`src/rtl/bus_route_decoder.sv`:
```
// Routes one arbitrated master request to a single slave and tracks completion.
// Three-state controller (IDLE, DECODE, WAIT) with registered outputs and an optional ack timeout.
module bus_route_decoder #(
    parameter int unsigned NUM_MASTERS = 2,
    parameter int unsigned NUM_SLAVES  = 3,
    parameter int unsigned ADDR_W      = 12,
    parameter int unsigned DATA_W      = 32,
    parameter int unsigned SID_W       = 2,
    parameter int unsigned TIMEOUT     = 255
) (
    input  logic                                                    clk,
    input  logic                                                    rst,
    input  logic [NUM_MASTERS-1:0]                                  m_valid,
    input  logic [NUM_MASTERS*(SID_W+1+ADDR_W+DATA_W)-1:0]          m_req,
    output logic [NUM_MASTERS-1:0]                                  m_ready,
    input  logic [((NUM_MASTERS > 2) ? $clog2(NUM_MASTERS) : 1)-1:0] grant,
    input  logic                                                    grant_valid,
    output logic [ADDR_W-1:0]                                       address_slave,
    output logic [DATA_W-1:0]                                       data,
    output logic [NUM_SLAVES-1:0]                                   wen,
    output logic [NUM_SLAVES-1:0]                                   ren,
    input  logic [NUM_SLAVES-1:0]                                   s_ack,
    output logic                                                    done,
    output logic                                                    err,
    output logic                                                    busy
);

    localparam int unsigned REQ_W  = SID_W + 1 + ADDR_W + DATA_W;
    localparam int unsigned MSEL_W = (NUM_MASTERS > 2) ? $clog2(NUM_MASTERS) : 1;
    localparam int unsigned CNT_W  = (TIMEOUT > 1) ? $clog2(TIMEOUT + 1) : 1;

    localparam logic [1:0] IDLE   = 2'd0;
    localparam logic [1:0] DECODE = 2'd1;
    localparam logic [1:0] WAIT   = 2'd2;

    logic [1:0]            state, state_d;
    logic [REQ_W-1:0]      cap, cap_d;
    logic [CNT_W-1:0]      cnt, cnt_d;
    logic [CNT_W:0]        cnt_inc;
    logic [NUM_MASTERS-1:0] m_ready_d;
    logic [NUM_SLAVES-1:0] wen_d, ren_d;
    logic [ADDR_W-1:0]     addr_d;
    logic [DATA_W-1:0]     data_d;
    logic                  done_d, err_d, busy_d;

    logic                  grant_ok, sel_valid;
    logic [NUM_MASTERS-1:0] grant_onehot;
    logic [REQ_W-1:0]      sel_req;
    logic [SID_W-1:0]      cap_sid;
    logic                  cap_rw;
    logic                  sid_ok;
    logic [NUM_SLAVES-1:0] sid_onehot;
    logic                  ack_hit;

    assign cap_sid = cap[DATA_W+ADDR_W+1 +: SID_W];
    assign cap_rw  = cap[DATA_W+ADDR_W];
    assign cnt_inc = {1'b0, cnt} + (CNT_W+1)'(1);
    // Only the slave currently enabled can complete the transaction.
    assign ack_hit = |(s_ack & (wen | ren));

    // Master selection by grant index; out-of-range grants match nothing.
    always_comb begin
        grant_ok     = 1'b0;
        sel_valid    = 1'b0;
        grant_onehot = '0;
        sel_req      = '0;
        for (int unsigned i = 0; i < NUM_MASTERS; i++) begin
            if (grant == MSEL_W'(i)) begin
                grant_ok        = 1'b1;
                sel_valid       = m_valid[i];
                grant_onehot[i] = 1'b1;
                sel_req         = m_req[i*REQ_W +: REQ_W];
            end
        end
    end

    // Slave decode of the captured sid.
    always_comb begin
        sid_ok     = 1'b0;
        sid_onehot = '0;
        for (int unsigned k = 0; k < NUM_SLAVES; k++) begin
            if (cap_sid == SID_W'(k)) begin
                sid_ok        = 1'b1;
                sid_onehot[k] = 1'b1;
            end
        end
    end

    // Next-state and next-output logic.
    always_comb begin
        state_d   = state;
        cap_d     = cap;
        cnt_d     = cnt;
        m_ready_d = '0;
        wen_d     = wen;
        ren_d     = ren;
        addr_d    = address_slave;
        data_d    = data;
        done_d    = 1'b0;
        err_d     = 1'b0;
        case (state)
            IDLE: begin
                if (grant_valid && grant_ok && sel_valid) begin
                    cap_d     = sel_req;
                    m_ready_d = grant_onehot;
                    state_d   = DECODE;
                end
            end
            DECODE: begin
                if (sid_ok) begin
                    addr_d  = cap[DATA_W +: ADDR_W];
                    data_d  = cap[DATA_W-1:0];
                    wen_d   = cap_rw ? sid_onehot : '0;
                    ren_d   = cap_rw ? '0 : sid_onehot;
                    cnt_d   = '0;
                    state_d = WAIT;
                end else begin
                    done_d  = 1'b1;
                    err_d   = 1'b1;
                    state_d = IDLE;
                end
            end
            WAIT: begin
                if (ack_hit) begin
                    wen_d   = '0;
                    ren_d   = '0;
                    done_d  = 1'b1;
                    state_d = IDLE;
                end else if ((TIMEOUT != 0) && (cnt_inc == (CNT_W+1)'(TIMEOUT))) begin
                    wen_d   = '0;
                    ren_d   = '0;
                    done_d  = 1'b1;
                    err_d   = 1'b1;
                    state_d = IDLE;
                end else if (TIMEOUT != 0) begin
                    cnt_d = cnt_inc[CNT_W-1:0];
                end
            end
            default: begin
                wen_d   = '0;
                ren_d   = '0;
                state_d = IDLE;
            end
        endcase
        busy_d = (state_d != IDLE);
    end

    always_ff @(posedge clk or posedge rst) begin
        if (rst) begin
            state         <= IDLE;
            cap           <= '0;
            cnt           <= '0;
            m_ready       <= '0;
            wen           <= '0;
            ren           <= '0;
            address_slave <= '0;
            data          <= '0;
            done          <= 1'b0;
            err           <= 1'b0;
            busy          <= 1'b0;
        end else begin
            state         <= state_d;
            cap           <= cap_d;
            cnt           <= cnt_d;
            m_ready       <= m_ready_d;
            wen           <= wen_d;
            ren           <= ren_d;
            address_slave <= addr_d;
            data          <= data_d;
            done          <= done_d;
            err           <= err_d;
            busy          <= busy_d;
        end
    end

endmodule

```
`config.mk`:
```
export PLATFORM = ihp-sg13g2
export DESIGN_NAME = bus_route_decoder
export DESIGN_NICKNAME = d
export VERILOG_FILES = /design/src/rtl/bus_route_decoder.sv
export SDC_FILE = /design/constraint.sdc
export NUM_CORES = 1
export LEC_CHECK = 0
export BUFFER_PORTS_ARGS = -buffer_cell sg13g2_buf_2
export CORE_ASPECT_RATIO = 1.75
export CORE_MARGIN = 35
export CORE_UTILIZATION = 48
export DETAILED_ROUTE_END_ITERATION = 8
export PLACE_DENSITY = 0.86
export SLEW_MARGIN = 10
export SYNTH_ARGS = -nofsm -noshare
export SYNTH_HDL_FRONTEND = slang
export SYNTH_SLANG_ARGS = --single-unit
```
`constraint.sdc`:
```
create_clock -name clk -period 2.7 [get_ports clk]
set_input_delay 0.675 -clock clk [delete_from_list [all_inputs] [get_ports clk]]
set_output_delay 0.675 -clock clk [all_outputs]
set_load 0.02 [all_outputs]
```
==> summary.txt <==
Die
  • Row count: between 40 and 50
  • Initial Utilization: 0.491
  • N_taps: 0
  • I/O pin count: 158
  • Chip Height: 255 µm
  • Full die area: 44700 µm²
  • Die Wd: about 180 µm
  • CORE AREA: 19100 µm²

Critical path
  • Worst path required time: between 2 and 3 ns
  • CP Launch Type: primary input
  • Worst reg2reg path depth: 8
  • Crit-path max FO: 8
  • Worst reg2reg startpoint: state[1]
  • Reg2reg setup slack: 1.18 ns
  • CP arrival: 1.87 ns
  • RR Endpoint: cap[33]
  • Critical path class: primary input to flip-flop
  • Crit. End Element: flip-flop

Synth
  • Area share of the largest cell type after synthesis: 0.586
  • YS warnings: 1
  • Sequential share of the synthesized area: 0.586
  • Syn Area/Cell: 18.9 µm²
  • Synth cell types: 30
  • Synthesized Nets: 598
  • Yosys reg bits: 112
  • Cell area after synthesis: 9370 µm²
  • Post-synthesis mux area share: 0.0872
  • Yosys top cell by area: dfrbpq_1
  • Xor and xnor area share after synthesis: 0.00155
  • Synth area leaders: dfrbpq_1 (59%), a21oi_1 (9.7%), mux2_1 (8.7%)
  • Compound-Gate Fraction of Synth Area: 0.133
  • Combinational family with the most area after synthesis: simple AND/OR/NAND/NOR gates
  • Post-synthesis simple-gate area fraction: 0.142
  • Cell count after synthesis: 495

Hold path
  • Worst Hold Class: flip-flop to flip-flop
  • WHS Path Cells: 2
  • Worst Hold Launch: cap[8]
  • Hold Path Sink: cap[8]

Timing
  • Worst-margin pin slew: approximately 0.35 ns
  • Fmax: 588 MHz
  • Pins over their fanout limit: 1
  • Setup TNS: 0 ns
  • Hold Vio Cnt, Final: 0
  • Max-slew violations: 0
  • RSZ-0062 raised after global routing: no
  • Slew headroom: 0.860
  • Clock Skew: approximately 0.0029 ns
  • Final clock period utilization by the worst path: 0.630
  • Final min period: 1.70 ns
  • Final setup viols: 0

Clock tree
  • Clk buf depth: 2
  • H-tree levels: 4
  • Post-CTS setup buffers: 0
  • Root Buffer Master: buf_8
  • Clock-pin slew on the worst setup and hold paths: 0.03 ns
  • # hold bufs at CTS: 0
  • Clock Latency Late Sink: 0.30 ns
  • Clock sink total: 112
  • TritonCTS clock tree: done
  • TritonCTS buffer count: 17
  • Cts repair resizes: 0

GRT
  • Wire length of the first global-routing pass: about 32000 µm
  • Vias in the first global route: 4181
  • Initial antenna violation count: 0
  • Largest net degree at the start of global routing: 17
  • Total GRT Usage: 0.0660
  • Grt ovf: 0

Drt
  • DRT Pass-1 Iters: 5
  • DR iter-0 viols: 269
  • Vias: 4229
  • Metal3 routed WL: 8490 µm
  • Routed Antenna Nets: 0
  • Metal4 routed WL: 672 µm
  • DRC: 0
  • Via/cell ratio: 6.17
  • WL/cell: roughly 32 µm
  • Wl on Metal2: 13000 µm
  • Final WL: 22200 µm
  • Top Metal Used: Metal5

Cells and area
  • Share of cells above drive strength 1: 0.269
  • Nets@finish: 790
  • Ant. Diodes: 0
  • Post-route insts no fill: 685
  • Syn-to-layout area delta: 23.3%

Placement
  • GP Congestion: 0.554
  • Final HPWL DP: 18700 µm
  • IO Port Bufs: between 150 and 200
  • Cell Count Post-Placement: 668

Job
  • Total of max-cap violations: 0

Pwr
  • Power, Total: 6.50 mW
  • Power Dens Cells: between 500 and 600 nW/µm²
  • VDD IR-drop max: 7410 µV
  • Leak: 557 nW

Run status
  • Status: finished with violations
  • Violated checks: max-fanout violations
## cells by family after synthesis
| group | after synthesis |
|---|---|
| AOI/OAI and AO/OA | 132 |
| and+or+nand+nor | 153 |
| DFF | 112 |
| muxes | 45 |
| xor gates and xnor gates | 1 |
| buffers and inverters | 52 |
## layout make-up
class / instances / area [µm²]
fillers: 956 / 7520
flip-flops and latches: 112 / 5490
multi-input cells: 331 / 3410
repair buffers: 213 / 1840
clock buffers: 17 / 749
inverters: 12 / 68.9
## placed cells by master, fill, tap and decap left out, drive strengths merged
cell and instances:
buf 230, inv 12, nand2b 5, and4 2, a22oi 8, and3 1
nor2 53, a21o 7, mux2 45, nand3b 1, dfrbpq 112, and2 50
nor2b 3, xnor2 1, nand4 6, a221oi 1, a21oi 100, o21ai 16
nand3 11, nand2 16, or4 4, or3 1
## sequential cells by signal, summed over array words and instances, names as in the netlist
signal,flops
cap,47
data,32
address_slave,12
cnt,8
ren,3
wen,3
m_ready,2
state,2
busy,1
done,1
err,1
## critical path, stage by stage
cell	delay, ns
buf_2	0.09
inv_1	0.13
nand4_1	0.18
nand2_1	0.16
buf_1	0.18
buf_1	0.17
buf_1	0.16
nor2_1	0.06
a21oi_1	0.06
## worst max path at each step
stage               slack (ns)  startpoint          endpoint  depth (start not counted)
floorplan                 0.84         rst  address_slave[0]                          1
CTS                       1.02       grant           cap[33]                          9
finish                     1.0       grant           cap[33]                          9
global placement          0.80       grant           cap[33]                          9
detailed placement        0.73       grant           cap[33]                          9
global route              0.89       grant           cap[32]                          9
## power breakdown
part	total [mW]	internal [mW]	switching, mW
Sequential	3.62	3.31	0.308
Clock	1.33	0.886	0.440
Combinational	1.55	0.688	0.867
Total	6.50	4.89	1.61
## stage by stage
| step | utilization | worst slack [ns] | hold WS (ns) | instance area (µm²) |
|---|---|---|---|---|
| 2_1_floorplan | - | 0.836 | 0.281 | 9370 |
| 3_3_place_gp | 0.566 | 0.804 | 0.291 | 10800 |
| 3_5_place_dp | 0.566 | 0.727 | 0.294 | 10800 |
| 4_1_cts | 0.605 | 1.02 | 0.304 | 11500 |
| 5_1_grt | 0.605 | 0.890 | 0.317 | 11500 |
| 6_report | 0.605 | 0.999 | 0.305 | 11500 |
## per-layer routing
| metal | vias up | track usage |
|---|---|---|
| Metal1 | 2170 | - |
| Metal2 | 1954 | 0.182 |
| Metal3 | 100 | 0.0898 |
| Metal4 | 5 | 0.00166 |
| Metal5 | - | 0 |
## synthesized netlist by cell type
| master | instances |
|---|---|
| a21o_1 | 7 |
| a21oi_1 | 100 |
| a221oi_1 | 1 |
| a22oi_1 | 8 |
| and2_1 | 50 |
| and3_1 | 1 |
| and4_1 | 1 |
| and4_2 | 1 |
| buf_1 | 14 |
| buf_2 | 18 |
| buf_4 | 5 |
| buf_8 | 3 |
| dfrbpq_1 | 112 |
| inv_1 | 11 |
| inv_2 | 1 |
| mux2_1 | 45 |
| nand2_1 | 16 |
| nand2b_1 | 4 |
| nand2b_2 | 1 |
| nand3_1 | 11 |
| nand3b_1 | 1 |
| nand4_1 | 6 |
| nor2_1 | 52 |
| nor2_2 | 1 |
| nor2b_1 | 2 |
| nor2b_2 | 1 |
| o21ai_1 | 16 |
| or3_1 | 1 |
| or4_1 | 4 |
| xnor2_1 | 1 |
Power figures use the tool's default switching activity.
